**config.mk**
```make
export PLATFORM = ihp-sg13g2
export DESIGN_NAME = servo_pwm_multi
export DESIGN_NICKNAME = d
export VERILOG_FILES = /design/src/rtl/servo_pkg.sv /design/src/rtl/servo_ch.sv /design/src/rtl/servo_pwm_multi.sv
export SDC_FILE = /design/constraint.sdc
export NUM_CORES = 1
export LEC_CHECK = 0
export BUFFER_PORTS_ARGS = -buffer_cell sg13g2_buf_2
export CAP_MARGIN = 10
export CORE_MARGIN = 18
export CORE_UTILIZATION = 30
export CTS_CLUSTER_DIAMETER = 30
export DETAILED_ROUTE_END_ITERATION = 10
export HOLD_SLACK_MARGIN = 0.08
export PLACE_DENSITY = 0.55
export SETUP_SLACK_MARGIN = 0.02
export SLEW_MARGIN = 30
export SYNTH_ARGS = -nofsm -noshare
export SYNTH_HDL_FRONTEND = slang
export SYNTH_SLANG_ARGS = --single-unit
```
**constraint.sdc**
```tcl
create_clock -name clk -period 1.93 [get_ports clk]
set_input_delay 0.386 -clock clk [delete_from_list [all_inputs] [get_ports clk]]
set_output_delay 0.386 -clock clk [all_outputs]
set_load 0.05 [all_outputs]
```
**src/rtl/servo_pkg.sv**
```systemverilog
// servo_pkg: shared timing defaults, width/step derivation helpers and types
// for the servo_pwm_multi RC-servo PWM generator.
package servo_pkg;

   // Default timing: 50 MHz clock, 20 ms frame, 1 ms .. 2 ms pulse
   localparam int unsigned CLK_HZ         = 50_000_000;
   localparam int unsigned DEF_PERIOD_CYC = CLK_HZ / 50;
   localparam int unsigned DEF_MIN_PULSE  = CLK_HZ / 1000;
   localparam int unsigned DEF_MAX_PULSE  = CLK_HZ / 500;
   localparam int unsigned DEF_SLEW_CYC   = 2_000;
   localparam int unsigned DEF_ANGLE_W    = 8;
   localparam int unsigned DEF_N_CH       = 2;

   // Counter/pulse register width for a given frame length
   function automatic int unsigned cnt_w(input int unsigned period);
      return $clog2(period);
   endfunction

   // Cycles per angle LSB, floored, so ANGLE_MAX never exceeds max_p
   function automatic int unsigned step_cyc(input int unsigned min_p,
                                            input int unsigned max_p,
                                            input int unsigned angle_w);
      return (max_p - min_p) / ((32'd1 << angle_w) - 32'd1);
   endfunction

   localparam int unsigned DEF_CNT_W    = cnt_w(DEF_PERIOD_CYC);
   localparam int unsigned DEF_STEP_CYC = step_cyc(DEF_MIN_PULSE, DEF_MAX_PULSE, DEF_ANGLE_W);

   typedef logic [DEF_CNT_W-1:0] pulse_t;

   typedef enum logic {
      ST_IDLE = 1'b0,
      ST_RUN  = 1'b1
   } state_t;

endpackage

```
**src/rtl/servo_ch.sv**
```systemverilog
// servo_ch: one servo channel. Holds the commanded target and the pulse width
// in force for the current frame, applies the per-frame step toward the target,
// and drives the registered PWM comparator and in-position flag.
module servo_ch
   import servo_pkg::*;
#(
   parameter int unsigned CNT_W     = DEF_CNT_W,
   parameter int unsigned ANGLE_W   = DEF_ANGLE_W,
   parameter int unsigned MIN_PULSE = DEF_MIN_PULSE,
   parameter int unsigned MAX_PULSE = DEF_MAX_PULSE,
   parameter int unsigned STEP_LIM  = DEF_SLEW_CYC
) (
   input  logic               clk,
   input  logic               rst,
   input  logic               i_wr,
   input  logic [ANGLE_W-1:0] i_angle,
   input  logic               i_frame_start,
   input  logic               i_run,
   input  logic [CNT_W-1:0]   i_cnt,
   output logic               o_pwm,
   output logic               o_in_pos
);

   localparam int unsigned STEP_CYC = step_cyc(MIN_PULSE, MAX_PULSE, ANGLE_W);

   logic [CNT_W-1:0] r_tgt;
   logic [CNT_W-1:0] r_cur;
   logic [CNT_W-1:0] w_tgt_new;
   logic [CNT_W-1:0] w_cur_next;
   logic [CNT_W-1:0] w_diff;
   logic             r_pwm;
   logic             r_in_pos;

   assign w_tgt_new = CNT_W'(MIN_PULSE + 32'(i_angle) * STEP_CYC);

   // Next frame's pulse width: step toward target, clamped so it never overshoots
   always_comb begin
      w_diff     = '0;
      w_cur_next = r_cur;
      if (r_tgt >= r_cur) begin
         w_diff     = r_tgt - r_cur;
         w_cur_next = (32'(w_diff) > STEP_LIM) ? r_cur + CNT_W'(STEP_LIM) : r_tgt;
      end else begin
         w_diff     = r_cur - r_tgt;
         w_cur_next = (32'(w_diff) > STEP_LIM) ? r_cur - CNT_W'(STEP_LIM) : r_tgt;
      end
   end

   // Target follows accepted commands; current width changes only at frame start
   always_ff @(posedge clk or posedge rst) begin
      if (rst) begin
         r_tgt <= CNT_W'(MIN_PULSE);
         r_cur <= CNT_W'(MIN_PULSE);
      end else begin
         if (i_wr) begin
            r_tgt <= w_tgt_new;
         end
         if (i_frame_start) begin
            r_cur <= w_cur_next;
         end
      end
   end

   // Registered pulse comparator and in-position flag
   always_ff @(posedge clk or posedge rst) begin
      if (rst) begin
         r_pwm    <= 1'b0;
         r_in_pos <= 1'b1;
      end else begin
         r_pwm    <= i_run && (i_cnt < r_cur);
         r_in_pos <= (r_cur == r_tgt);
      end
   end

   assign o_pwm    = r_pwm;
   assign o_in_pos = r_in_pos;

endmodule

```
**src/rtl/servo_pwm_multi.sv**
```systemverilog
// servo_pwm_multi: N-channel RC-servo PWM generator with a shared frame
// counter, valid/ready angle command port and per-channel in-position flags.
// Optional per-frame slew limiting is enabled by defining SERVO_SLEW_EN.
module servo_pwm_multi
   import servo_pkg::*;
#(
   parameter int unsigned N_CH       = DEF_N_CH,
   parameter int unsigned ANGLE_W    = DEF_ANGLE_W,
   parameter int unsigned PERIOD_CYC = DEF_PERIOD_CYC,
   parameter int unsigned MIN_PULSE  = DEF_MIN_PULSE,
   parameter int unsigned MAX_PULSE  = DEF_MAX_PULSE,
   parameter int unsigned SLEW_CYC   = DEF_SLEW_CYC,
   localparam int unsigned CH_W      = (N_CH > 1) ? $clog2(N_CH) : 1,
   localparam int unsigned CNT_W     = cnt_w(PERIOD_CYC)
) (
   input  logic               clk,
   input  logic               rst,
   input  logic               enable,
   input  logic               cmd_valid,
   output logic               cmd_ready,
   input  logic [CH_W-1:0]    cmd_ch,
   input  logic [ANGLE_W-1:0] cmd_angle,
   output logic [N_CH-1:0]    servo_pwm,
   output logic               frame_tick,
   output logic [N_CH-1:0]    in_pos
);

`ifdef SERVO_SLEW_EN
   localparam int unsigned STEP_LIM = SLEW_CYC;
`else
   // A limit of at least a full frame can never bind: targets apply in one frame
   localparam int unsigned STEP_LIM = (SLEW_CYC > PERIOD_CYC) ? SLEW_CYC : PERIOD_CYC;
`endif

   state_t           r_state;
   logic [CNT_W-1:0] r_cnt;
   logic             r_tick;
   logic             r_ready;
   logic             w_run;
   logic             w_accept;
   logic [N_CH-1:0]  w_wr;

   // Dropping enable gates the comparators on the very next edge, mid-pulse or not
   assign w_run    = (r_state == ST_RUN) && enable;
   assign w_accept = cmd_valid && r_ready;

   // IDLE/RUN control, frame counter and frame-start tick (cnt==0 in RUN)
   always_ff @(posedge clk or posedge rst) begin
      if (rst) begin
         r_state <= ST_IDLE;
         r_cnt   <= '0;
         r_tick  <= 1'b0;
         r_ready <= 1'b0;
      end else begin
         r_ready <= 1'b1;
         if (!enable) begin
            r_state <= ST_IDLE;
            r_cnt   <= '0;
            r_tick  <= 1'b0;
         end else if (r_state == ST_IDLE) begin
            r_state <= ST_RUN;
            r_cnt   <= '0;
            r_tick  <= 1'b1;
         end else if (r_cnt == CNT_W'(PERIOD_CYC - 1)) begin
            r_cnt  <= '0;
            r_tick <= 1'b1;
         end else begin
            r_cnt  <= r_cnt + CNT_W'(1);
            r_tick <= 1'b0;
         end
      end
   end

   // Command decode: out-of-range channel numbers match no strobe and are dropped
   always_comb begin
      w_wr = '0;
      for (int unsigned i = 0; i < N_CH; i++) begin
         if (w_accept && (32'(cmd_ch) == i)) begin
            w_wr[i] = 1'b1;
         end
      end
   end

   for (genvar g = 0; g < N_CH; g++) begin : g_ch
      servo_ch #(
         .CNT_W     (CNT_W),
         .ANGLE_W   (ANGLE_W),
         .MIN_PULSE (MIN_PULSE),
         .MAX_PULSE (MAX_PULSE),
         .STEP_LIM  (STEP_LIM)
      ) u_ch (
         .clk           (clk),
         .rst           (rst),
         .i_wr          (w_wr[g]),
         .i_angle       (cmd_angle),
         .i_frame_start (r_tick),
         .i_run         (w_run),
         .i_cnt         (r_cnt),
         .o_pwm         (servo_pwm[g]),
         .o_in_pos      (in_pos[g])
      );
   end

   assign cmd_ready  = r_ready;
   assign frame_tick = r_tick;

endmodule

```
==> results.ini, run 1 <==
[setup_path]
critPathMaxStageDelay_ns = 0.25
rrSetupSlack_ns = 0.19
crit_path_end_kind = flip-flop
crit_arrival_ns = 1.92
critPathSlowestCell = nand4_1
worstSetupStartpointType = flip-flop
r2r_cells = 8
required_ns = 2.10
path_class = reg2reg
crit_chain = and4_1 -> and3_1 -> and3_1 -> and3_1 -> nand4_1 -> nor3_1 -> xnor2_1 -> nor2_1
crit_top_cell = and3_1
cp_max_fo = 6
timing.rr.end = r_cnt[19]
r2r-start = r_cnt[3]

[sta]
drv_fanout = 1
period_share_pct = 90.3
fmax_mhz = 574
relSlewSlack_pct = 85.5
hold_viol = 0
post-route-min-period_ns = 1.74
worstMarginPinSlew_ns = 0.363
final_max_slew_viol_count = 0
rsz0062_at_grt = false
setup_viol = 0
worst_hold_slack_ns = 0.198
fin_skew_ns = 0.00765

[grt]
grt_max_degree = 17
antenna_found_initial = 0
grt_pass1_vias = 4452
grt-ovfl-total = 0
grt_pass1_wl_um = 27900
grt_usage_pct = 5.23

[yosys]
synth_fp_nets = 609
synth.avg_cell_area_sq_um = 15.9
ys_ff_latch = 87
seq_area_frac_synth_pct = 45.0
synth_top_area_share_pct = 45.0
synth_flop_cell = dfrbpq_1
synth_cell_type_count = 32
synth_area_sq_um = 9480
yosys-top-cells-area = dfrbpq_1, xor2_1, o21ai_1
yosysWarnings = 1
yosysTopAreaCell = dfrbpq_1
synth_most_common_cell = dfrbpq_1
synthCells = 596
yosys-top-cells-count = dfrbpq_1, nand2_1, o21ai_1

[placement]
io_buffer_count = 18
hpwl_um = 13700
numPlacedInstances = 648
gp_congestion = 0.518

[power_and_ir_drop]
p_leak_nw = 1320
total_power_mw = 5.81
worst_ir_drop_vdd_uv = 16100
p_per_area_nw_per_um2 = 546

[clocking]
cts_made_buffers = 17
cts_buffer_depth = 2
post-cts-setup-buffer-count = 0
clock_sinks = 87
cts_hold_buf = 0
clock_latency_ns = 0.30
htree_levels = 4
cts_resized = 0
cts_tree = done
clkTransAtPathRegs_ns = 0.03
cts_root_buf = buf_8

[min_path]
hp-start = enable
hold-path-endpoint = r_state
hold_depth = 1
min-delay-path-class = in2reg

[job]
maxCapViolCount = 0

[status]
status = finished with violations
violations = max-fanout violations

[final_layout]
antenna_cells = 0
synthToLayoutAreaGrowth_pct = 12.3
drive_gt1_share_pct = 6.53
fin_nets = 680
final_util_pct = 34.5
instances_no_fill = 674

[floorplanning]
rows = 46
coreArea_sq_um = 30800
chipHeight_um = 214
initial_core_util_pct = 30.8
die_area_sq_um = 45700
taps = 0
pin_count = 19
fp.dieW_um = 214

[route]
drt_iter0_markers = 311
dr.pass1.iters = 5
wl_per_cell_um = 25.5
viasPerCell = 6.52
routed_wl_um = 17200
drcViolationCount = 0
vias = 4396
ant_nets = 0

[state kept, by name, indices dropped and copies added, names as in the netlist]
signal	flops
frame_tick	1
r_state	1
g_ch.u_ch.r_tgt	30
cmd_ready	1
r_cnt	20
g_ch.u_ch.r_cur	30
g_ch.u_ch.o_in_pos	2
g_ch.u_ch.o_pwm	2
[cell families (layout without fill, tap and decap cells)]
| kind of cell | count (synthesis) | after routing | share of synthesized area (%) |
|---|---|---|---|
| other cells | 1 | 1 | 0.0766 |
| compound gates | 129 | 129 | 14.2 |
| simple gates | 215 | 215 | 19.7 |
| buf+inv | 68 | 146 | 5.30 |
| xor+xnor | 68 | 68 | 10.4 |
| mux | 28 | 28 | 5.36 |
| flops | 87 | 87 | 45.0 |
[worst max-delay path, delay by kind of cell (launching register included)]
family	cells	cell delay [ns]
simple gates	7	1.26
flops	1	0.23
xor+xnor	1	0.13
[power breakdown]
group          internal, mW  switching (mW)  total, mW
clock                  1.25           0.570       1.82
combinational         0.428           0.418      0.846
sequential             2.89           0.249       3.14
total                  4.57            1.24       5.81
[per-stage QoR]
stage	cell area [sq um]	setup WS (ns)	setup TNS, ns
global placement	9830	0.0161	0
floorplan	9480	0.159	0
detailed placement	9840	-0.0458	-0.183
finish	10600	0.188	0
global route	10600	0.0308	0
CTS	10600	0.182	0
[cell usage in the layout (no fill, tap or decap), types with 15 or more instances in the layout]
cell | Yosys | routed
dfrbpq_1 | 87 | 87
buf_1 | 33 | 72
nand2_1 | 59 | 59
o21ai_1 | 59 | 59
nor2_1 | 46 | 46
xor2_1 | 40 | 40
inv_1 | 26 | 34
xnor2_1 | 28 | 28
mux2_1 | 28 | 28
a21oi_1 | 25 | 25
buf_2 | 5 | 22
nor2b_1 | 19 | 19
a221oi_1 | 18 | 18
nor3_1 | 17 | 17
buf_16 | 0 | 16
nand2b_1 | 15 | 15
[worst max path at each step]
stage                  from                     end  cells past startpoint
2_1_floorplan  cmd_angle[3]  g_ch[0].u_ch.r_tgt[15]                      9
3_3_place_gp   cmd_angle[2]  g_ch[0].u_ch.r_tgt[14]                     10
3_5_place_dp   cmd_angle[2]  g_ch[1].u_ch.r_tgt[14]                     10
4_1_cts            r_cnt[3]               r_cnt[19]                      8
5_1_grt            r_cnt[3]               r_cnt[19]                      8
6_report           r_cnt[3]               r_cnt[19]                      8
[per-layer routing]
metal / vias up / GRT usage (%) / routed length (um)
Metal2: 1992 / 13.2 / 9000
Metal3: 131 / 8.16 / 7600
Metal4: 2 / 0.136 / 578
Metal1: 2271 / - / -
Metal5: - / 0 / 5
[area by class of cell]
class / instances / area [sq um]
sequential: 87 / 4260
timing repair buffer: 94 / 722
clock buffer: 17 / 749
fill: 1983 / 20200
clock inverter: 9 / 49.0
tie: 1 / 7.26
inverter: 26 / 143
multi-input combinational: 440 / 4710
Power figures use the tool's default switching activity.
==> run 2: changes to the inputs <==
--- a/config.mk
+++ b/config.mk
@@ -8,11 +8,11 @@
 export BUFFER_PORTS_ARGS = -buffer_cell sg13g2_buf_2
 export CAP_MARGIN = 10
 export CORE_MARGIN = 18
-export CORE_UTILIZATION = 30
+export CORE_UTILIZATION = 55
 export CTS_CLUSTER_DIAMETER = 30
 export DETAILED_ROUTE_END_ITERATION = 10
 export HOLD_SLACK_MARGIN = 0.08
-export PLACE_DENSITY = 0.55
+export PLACE_DENSITY = 0.82
 export SETUP_SLACK_MARGIN = 0.02
 export SLEW_MARGIN = 30
 export SYNTH_ARGS = -nofsm -noshare
==> constraint.sdc (replaced) <==
create_clock -name clk -period 1.7 [get_ports clk]
set_input_delay 0.34 -clock clk [delete_from_list [all_inputs] [get_ports clk]]
set_output_delay 0.34 -clock clk [all_outputs]
set_load 0.05 [all_outputs]
==> run 2 against run 1 <==
The flow still finishes with violations (max-fanout violations). Die area fell by 39%. Total power rose by 0.28%. Worst hold slack got worse by 0.081 ns. First-iteration DRC count fell by 1.6%. Combinational power rose by 23%. Core utilization rose by 30 points. Largest power group unchanged.
==> results.ini, run 2 (same netlist as run 1, synthesis figures left out) <==
[final_layout]
instances_no_fill = 736  ; was 674
mostFrequentLayoutCells = buf_1, dfrbpq_1, nand2_1, o21ai_1, nor2_1  ; was dfrbpq_1, buf_1, nand2_1, o21ai_1, nor2_1
reg_top3 = g_ch.u_ch.r_cur: 30 flops, g_ch.u_ch.r_tgt: 30 flops, r_cnt: 20 flops  ; unchanged
drive_gt1_share_pct = 7.34  ; was 6.53%
antenna_cells = 0  ; unchanged
synthToLayoutAreaGrowth_pct = 14.0  ; was 12.3%
final_common_cell = buf_1  ; was dfrbpq_1
fillers = 824  ; was 1983
final_util_pct = 64.4  ; was 34.5%
fin_nets = 742  ; was 680

[floorplanning]
pin_count = 19  ; unchanged
die_area_sq_um = 28000  ; was 45700 sq um
rows = 34  ; was 46
fp.dieW_um = 167  ; was 214 um
initial_core_util_pct = 56.5  ; was 30.8%
coreArea_sq_um = 16800  ; was 30800 sq um
taps = 0  ; unchanged
chipHeight_um = 167  ; was 214 um

[clocking]
cts_buffer_depth = 2  ; unchanged
clock_latency_ns = 0.34  ; was 0.30 ns
cts_resized = 0  ; unchanged
cts_tree = done  ; unchanged
cts_made_buffers = 17  ; unchanged
clock_sinks = 87  ; unchanged
clkTransAtPathRegs_ns = 0.03  ; about the same
htree_levels = 4  ; unchanged
cts_root_buf = buf_4  ; was buf_8

[power_and_ir_drop]
worst_ir_drop_vdd_uv = 7480  ; was 16100 uV
p_per_area_nw_per_um2 = 539  ; was 546 nW/um^2
p_leak_nw = 437  ; was 1320 nW

[sta]
setup_viol = 0  ; unchanged
relSlewSlack_pct = 86.6  ; was 85.5%
fin_skew_ns = 0.00666  ; was 0.00765 ns
worstMarginPinSlew_ns = 0.336  ; was 0.363 ns
final_max_slew_viol_count = 0  ; unchanged
post-route-min-period_ns = 1.59  ; was 1.74 ns
drv_fanout = 1  ; unchanged
hold_viol = 0  ; unchanged
rsz0062_at_grt = true  ; was false
period_share_pct = 93.7  ; was 90.3%
fmax_mhz = 628  ; was 574 MHz

[grt]
grt-ovfl-total = 0  ; unchanged
grt_pass1_vias = 4646  ; was 4452
grt_max_degree = 17  ; unchanged
grt_usage_pct = 8.64  ; was 5.23%
antenna_found_initial = 0  ; unchanged
grt_pass1_wl_um = 28600  ; was 27900 um

[route]
vias = 4708  ; was 4396
dr.pass1.iters = 4  ; was 5
ant_nets = 0  ; unchanged
drcViolationCount = 0  ; unchanged
routed_wl_um = 17300  ; was 17200 um
drt_iter0_markers = 306  ; was 311
wl_per_cell_um = 23.5  ; was 25.5 um
viasPerCell = 6.40  ; was 6.52

[placement]
gp_congestion = 0.497  ; was 0.518
numPlacedInstances = 708  ; was 648
hpwl_um = 13600  ; was 13700 um
io_buffer_count = 18  ; unchanged

[setup_path]
worstSetupStartpointType = flip-flop  ; unchanged
crit_path_end_kind = flip-flop  ; unchanged
path_class = reg2reg  ; unchanged
required_ns = 1.92  ; was 2.10 ns
crit_arrival_ns = 1.81  ; was 1.92 ns
cp_max_fo = 5  ; was 6

[status]
status = finished with violations  ; unchanged
violations = max-fanout violations  ; unchanged

[job]
maxCapViolCount = 0  ; unchanged

[min_path]
min-delay-path-class = in2reg  ; unchanged

[run 2: per-stage QoR]
| step | power [mW] | worst slack (ns) | instance area [sq um] | TNS, ns | hold slack [ns] |
|---|---|---|---|---|---|
| finish | 5.82 | 0.107 | 10800 | 0 | 0.117 |
| global route | 6.07 | -0.0154 | 10800 | -0.0154 | 0.0925 |
| CTS | 5.83 | 0.0351 | 10800 | 0 | 0.102 |
| detailed placement | 4.59 | -0.181 | 10300 | -1.82 | 0.296 |
| global placement | 4.51 | -0.122 | 10300 | -0.968 | 0.294 |
| floorplan | 4.24 | 0.000427 | 9530 | 0 | 0.280 |
[run 2: critical path, stage by stage (launching register included)]
cell      delay, ns
dfrbpq_1       0.23
and4_1         0.21
and3_1         0.15
and3_1         0.18
and3_1         0.20
nand4_1        0.13
buf_1          0.11
nor3_1         0.10
xnor2_1        0.11
nor2_1         0.05
[run 2: worst paths after layout]
path                            slack, ns                     end                   start  cells after the start
worst min-delay path                 0.12                 r_state                  enable                      1
min in group asynchronous            0.26  g_ch[1].u_ch.r_tgt[14]                     rst                      2
max in group asynchronous            0.91                r_cnt[1]                     rst                      4
worst max register to register       0.11               r_cnt[19]                r_cnt[2]                      9
worst min register to register       0.30  g_ch[0].u_ch.r_tgt[16]  g_ch[0].u_ch.r_tgt[16]                      2
worst max-delay path                 0.11               r_cnt[19]                r_cnt[2]                      9
[run 2: power breakdown]
group | switching, mW | total (mW) | internal (mW)
Clock | 0.513 | 1.24 | 0.725
Combinational | 0.514 | 1.04 | 0.522
Sequential | 0.276 | 3.55 | 3.27
[run 2: repair_timing]
action	4_1_cts	5_1_grt
setup endpoints to repair	0	4
hold buffers	0	0
setup buffers	0	2
[run 2: cell type report]
cell class | count | area (sq um) | share of cell area, %
clock inverter | 9 | 49.0 | 0.453
multi-input combinational | 440 | 4720 | 43.7
tie | 1 | 7.26 | 0.0672
sequential | 87 | 4260 | 39.5
timing repair buffer | 156 | 1230 | 11.4
inverter | 26 | 143 | 1.33
clock buffer | 17 | 392 | 3.63
[run 2: metal layers]
metal	routed length, um	global-route usage [%]
Metal4	1010	0.260
Metal3	6530	11.3
Metal2	9740	24.8
Metal5	1	0
==> run 3: changes to the inputs <==
--- a/config.mk
+++ b/config.mk
@@ -5,6 +5,7 @@
 export SDC_FILE = /design/constraint.sdc
 export NUM_CORES = 1
 export LEC_CHECK = 0
+export ABC_AREA = 1
 export BUFFER_PORTS_ARGS = -buffer_cell sg13g2_buf_2
 export CAP_MARGIN = 10
 export CORE_MARGIN = 18
@@ -12,7 +13,7 @@
 export CTS_CLUSTER_DIAMETER = 30
 export DETAILED_ROUTE_END_ITERATION = 10
 export HOLD_SLACK_MARGIN = 0.08
-export PLACE_DENSITY = 0.82
+export PLACE_DENSITY = 0.83
 export SETUP_SLACK_MARGIN = 0.02
 export SLEW_MARGIN = 30
 export SYNTH_ARGS = -nofsm -noshare
==> run 3 against run 2 <==
The flow still finishes with violations (max-fanout violations). Worst setup slack worse by 0.11 ns. Final cell count fell by 5.4%. Worst hold slack better by 0.0012 ns. Count of clock-buffer cells in the layout stayed put. Clock power about the same. Via count shrank 14%. Core utilization up 0.51 points. Flip-flop and latch count unchanged. Total power is 3.3% lower.
==> results.ini, run 3 <==
[setup_path]
required_ns = 1.91  ; was 1.92 ns
crit_path_end_kind = flip-flop  ; unchanged
critPathMaxStageDelay_ns = 0.20  ; was 0.23 ns
path_class = reg2reg  ; unchanged
critPathSlowestCell = dfrbpq_2  ; was dfrbpq_1
path_delay_family = simple AND/OR/NAND/NOR gates  ; unchanged
critPathBufInv = 0  ; was 1
crit_top_cell = nand2_2  ; was and3_1
r2r_cells = 20  ; was 9
crit_arrival_ns = 1.91  ; was 1.81 ns
cp_max_fo = 3  ; was 5
cp.depth = 20  ; was 9
crit_chain = nand2_2 -> nor2_2 -> nand2_2 -> nor2_2 -> nand2_2 -> nor2_2 -> nand2_2 -> nor2_2 -> nand2_2 -> nor2_2 -> nand2_2 -> nor2_2 -> nand2_2 -> nor2_2 -> nand2_2 -> nor2_2 -> nand2_2 -> nor2b_2 -> and2_1 -> nor3_2  ; was and4_1 -> and3_1 -> and3_1 -> and3_1 -> nand4_1 -> buf_1 -> nor3_1 -> xnor2_1 -> nor2_1
worstSetupStartpointType = flip-flop  ; unchanged

[yosys]
synth_top_area_share_pct = 49.2  ; was 45.0%
synth-xor-area-share_pct = 8.21  ; was 10.4%
ys_ff_latch = 87  ; unchanged
yosysTopAreaCell = dfrbpq_1  ; unchanged
yosys-top-cells-count = nand2_1, dfrbpq_1, nor2_1  ; was dfrbpq_1, nand2_1, o21ai_1
synth_flop_cell = dfrbpq_1  ; unchanged
synth_comb_area_leader = simple AND/OR/NAND/NOR gates  ; unchanged
synth_simple_gate_area_share_pct = 24.5  ; was 19.7%
synth_cell_type_count = 31  ; was 32
synth_fp_nets = 594  ; was 609
synth_mux_area_share_pct = 1.68  ; was 5.36%
synth.avg_cell_area_sq_um = 14.9  ; was 15.9 sq um
synth_most_common_cell = nand2_1  ; was dfrbpq_1
yosys-top-cells-area = dfrbpq_1, nand2_1, xnor2_1  ; was dfrbpq_1, xor2_1, o21ai_1
synthCells = 581  ; was 596
synth_compound_area_share_pct = 9.90  ; was 14.2%
seq_area_frac_synth_pct = 49.2  ; was 45.0%
yosysWarnings = 1  ; unchanged
synth_area_sq_um = 8660  ; was 9480 sq um

[final_layout]
final_common_cell = nand2_1  ; was buf_1
final_area_sq_um = 9800  ; was 10800 sq um
final_util_pct = 64.9  ; was 64.4%
fillers = 747  ; was 824
instances_no_fill = 696  ; was 736
mostFrequentLayoutCells = nand2_1, buf_1, dfrbpq_1, inv_1, nor2_1  ; was buf_1, dfrbpq_1, nand2_1, o21ai_1, nor2_1
antenna_cells = 0  ; unchanged
fin_nets = 702  ; was 742
drive_gt1_share_pct = 11.2  ; was 7.34%
synthToLayoutAreaGrowth_pct = 13.1  ; was 14.0%
multiInputGateArea_sq_um = 3860  ; was 4720 sq um
reg_top3 = g_ch.u_ch.r_cur: 30 flops, g_ch.u_ch.r_tgt: 30 flops, r_cnt: 20 flops  ; unchanged
seqCellArea_sq_um = 4270  ; was 4260 sq um

[clocking]
clkTransAtPathRegs_ns = 0.03  ; about the same
cts_tree = done  ; unchanged
htree_levels = 4  ; unchanged
cts_made_buffers = 17  ; unchanged
clock_sinks = 87  ; unchanged
cts_root_buf = buf_4  ; unchanged
cts_buffer_depth = 2  ; unchanged
clock_latency_ns = 0.33  ; was 0.34 ns

[floorplanning]
fp.dieW_um = 161  ; was 167 um
initial_core_util_pct = 57.4  ; was 56.5%
taps = 0  ; unchanged
pin_count = 19  ; unchanged
rows = 32  ; was 34
chipHeight_um = 161  ; was 167 um
coreArea_sq_um = 15100  ; was 16800 sq um
die_area_sq_um = 26100  ; was 28000 sq um

[placement]
io_buffer_count = 18  ; unchanged
dp_slack_ns = -0.182  ; was -0.181 ns
hpwl_um = 11200  ; was 13600 um
place_area_sq_um = 9260  ; was 10300 sq um
numPlacedInstances = 659  ; was 708
gp_congestion = 0.475  ; was 0.497

[grt]
grt-ovfl-total = 0  ; unchanged
antenna_found_initial = 0  ; unchanged
grt_usage_pct = 7.66  ; was 8.64%
grt_max_degree = 17  ; unchanged
grt_pass1_wl_um = 23600  ; was 28600 um
grt_pass1_vias = 3912  ; was 4646

[status]
status = finished with violations  ; unchanged
violations = max-fanout violations  ; unchanged

[route]
drt_iter0_markers = 247  ; was 306
ant_nets = 0  ; unchanged
drcViolationCount = 0  ; unchanged
viasPerCell = 5.84  ; was 6.40
dr_wl_metal4_um = 577  ; was 1010 um
wl_metal3_um = 5640  ; was 6530 um
vias = 4063  ; was 4708
routed_wl_um = 14100  ; was 17300 um
wl_per_cell_um = 20.3  ; was 23.5 um
drt-metal2-wl_um = 7920  ; was 9740 um
dr.pass1.iters = 4  ; unchanged

[sta]
fin_skew_ns = 0.00630  ; was 0.00666 ns
worstMarginPinSlew_ns = 0.266  ; was 0.336 ns
fmax_mhz = 588  ; was 628 MHz
hold_viol = 0  ; unchanged
rsz0062_at_grt = true  ; unchanged
fin_ws_ns = 0.00000799  ; was 0.107 ns
final_max_slew_viol_count = 0  ; unchanged
fin_tns_setup_ns = 0  ; unchanged
setup_viol = 0  ; unchanged
relSlewSlack_pct = 89.4  ; was 86.6%
worst_hold_slack_ns = 0.118  ; was 0.117 ns
drv_fanout = 1  ; unchanged
period_share_pct = 100  ; was 93.7%
post-route-min-period_ns = 1.70  ; was 1.59 ns

[power_and_ir_drop]
total_power_mw = 5.63  ; was 5.82 mW
p_leak_nw = 386  ; was 437 nW
p_per_area_nw_per_um2 = 575  ; was 539 nW/um^2
worst_ir_drop_vdd_uv = 9090  ; was 7480 uV

[min_path]
min-delay-path-class = in2reg  ; unchanged
hold_depth = 1  ; unchanged

[job]
maxCapViolCount = 0  ; unchanged

[run 3: cell types whose count changed after synthesis, sizes merged, moves of 8 or more]
| cell | previous run | this run |
|---|---|---|
| and2 | 9 | 1 |
| a221oi | 18 | 0 |
| xor2 | 40 | 14 |
| o21ai | 59 | 36 |
| nand3 | 10 | 20 |
| a21oi | 27 | 35 |
| a21o | 13 | 1 |
| mux2 | 28 | 8 |
| nand2b | 15 | 5 |
| inv | 26 | 67 |
| buf | 42 | 22 |
| nor2 | 46 | 78 |
| nand2 | 59 | 105 |
[run 3: final timing paths]
kind / start / endpoint / slack, ns
min in group asynchronous: rst / g_ch[1].u_ch.r_tgt[13] / 0.27
max in group asynchronous: rst / r_cnt[19] / 0.97
min: enable / r_state / 0.12
max reg2reg: r_cnt[0] / r_cnt[19] / 0.000008
max: r_cnt[0] / r_cnt[19] / 0.000008
min reg2reg: r_cnt[0] / r_cnt[0] / 0.26
[run 3: repair_timing]
item / 4_1_cts / 5_1_grt
setup buffers: 4 / 8
gates resized for setup: 2 / 5
hold endpoints to repair: 0 / 0
setup endpoints to repair: 2 / 6
pin swaps: 3 / 4
hold buffers: 0 / 0
[run 3: kinds of logic (layout without fill, tap and decap cells)]
family,after synthesis,count (layout)
buf+inv,89,204
flops,87,87
compound gates,90,90
xor+xnor,49,49
other cells,1,1
simple gates,257,257
mux,8,8
[run 3: where the power goes]
group / internal, mW / switching, mW
Clock: 0.724 / 0.504
Sequential: 3.24 / 0.250
Combinational: 0.430 / 0.475
[run 3: layout make-up]
class | count | area share, %
Sequential cell | 87 | 43.6
Multi-Input combinational cell | 404 | 39.4
Timing Repair Buffer | 111 | 8.65
Clock buffer | 17 | 4.00
Inverter | 67 | 3.82
Clock inverter | 9 | 0.500
Tie cell | 1 | 0.0741
[run 3: metal layers]
metal,vias up,GRT usage [%],part of all wire [%]
Metal5,-,0,0.11
Metal4,2,0.122,4.1
Metal3,112,11.1,40
Metal1,2173,-,-
Metal2,1776,20.6,56
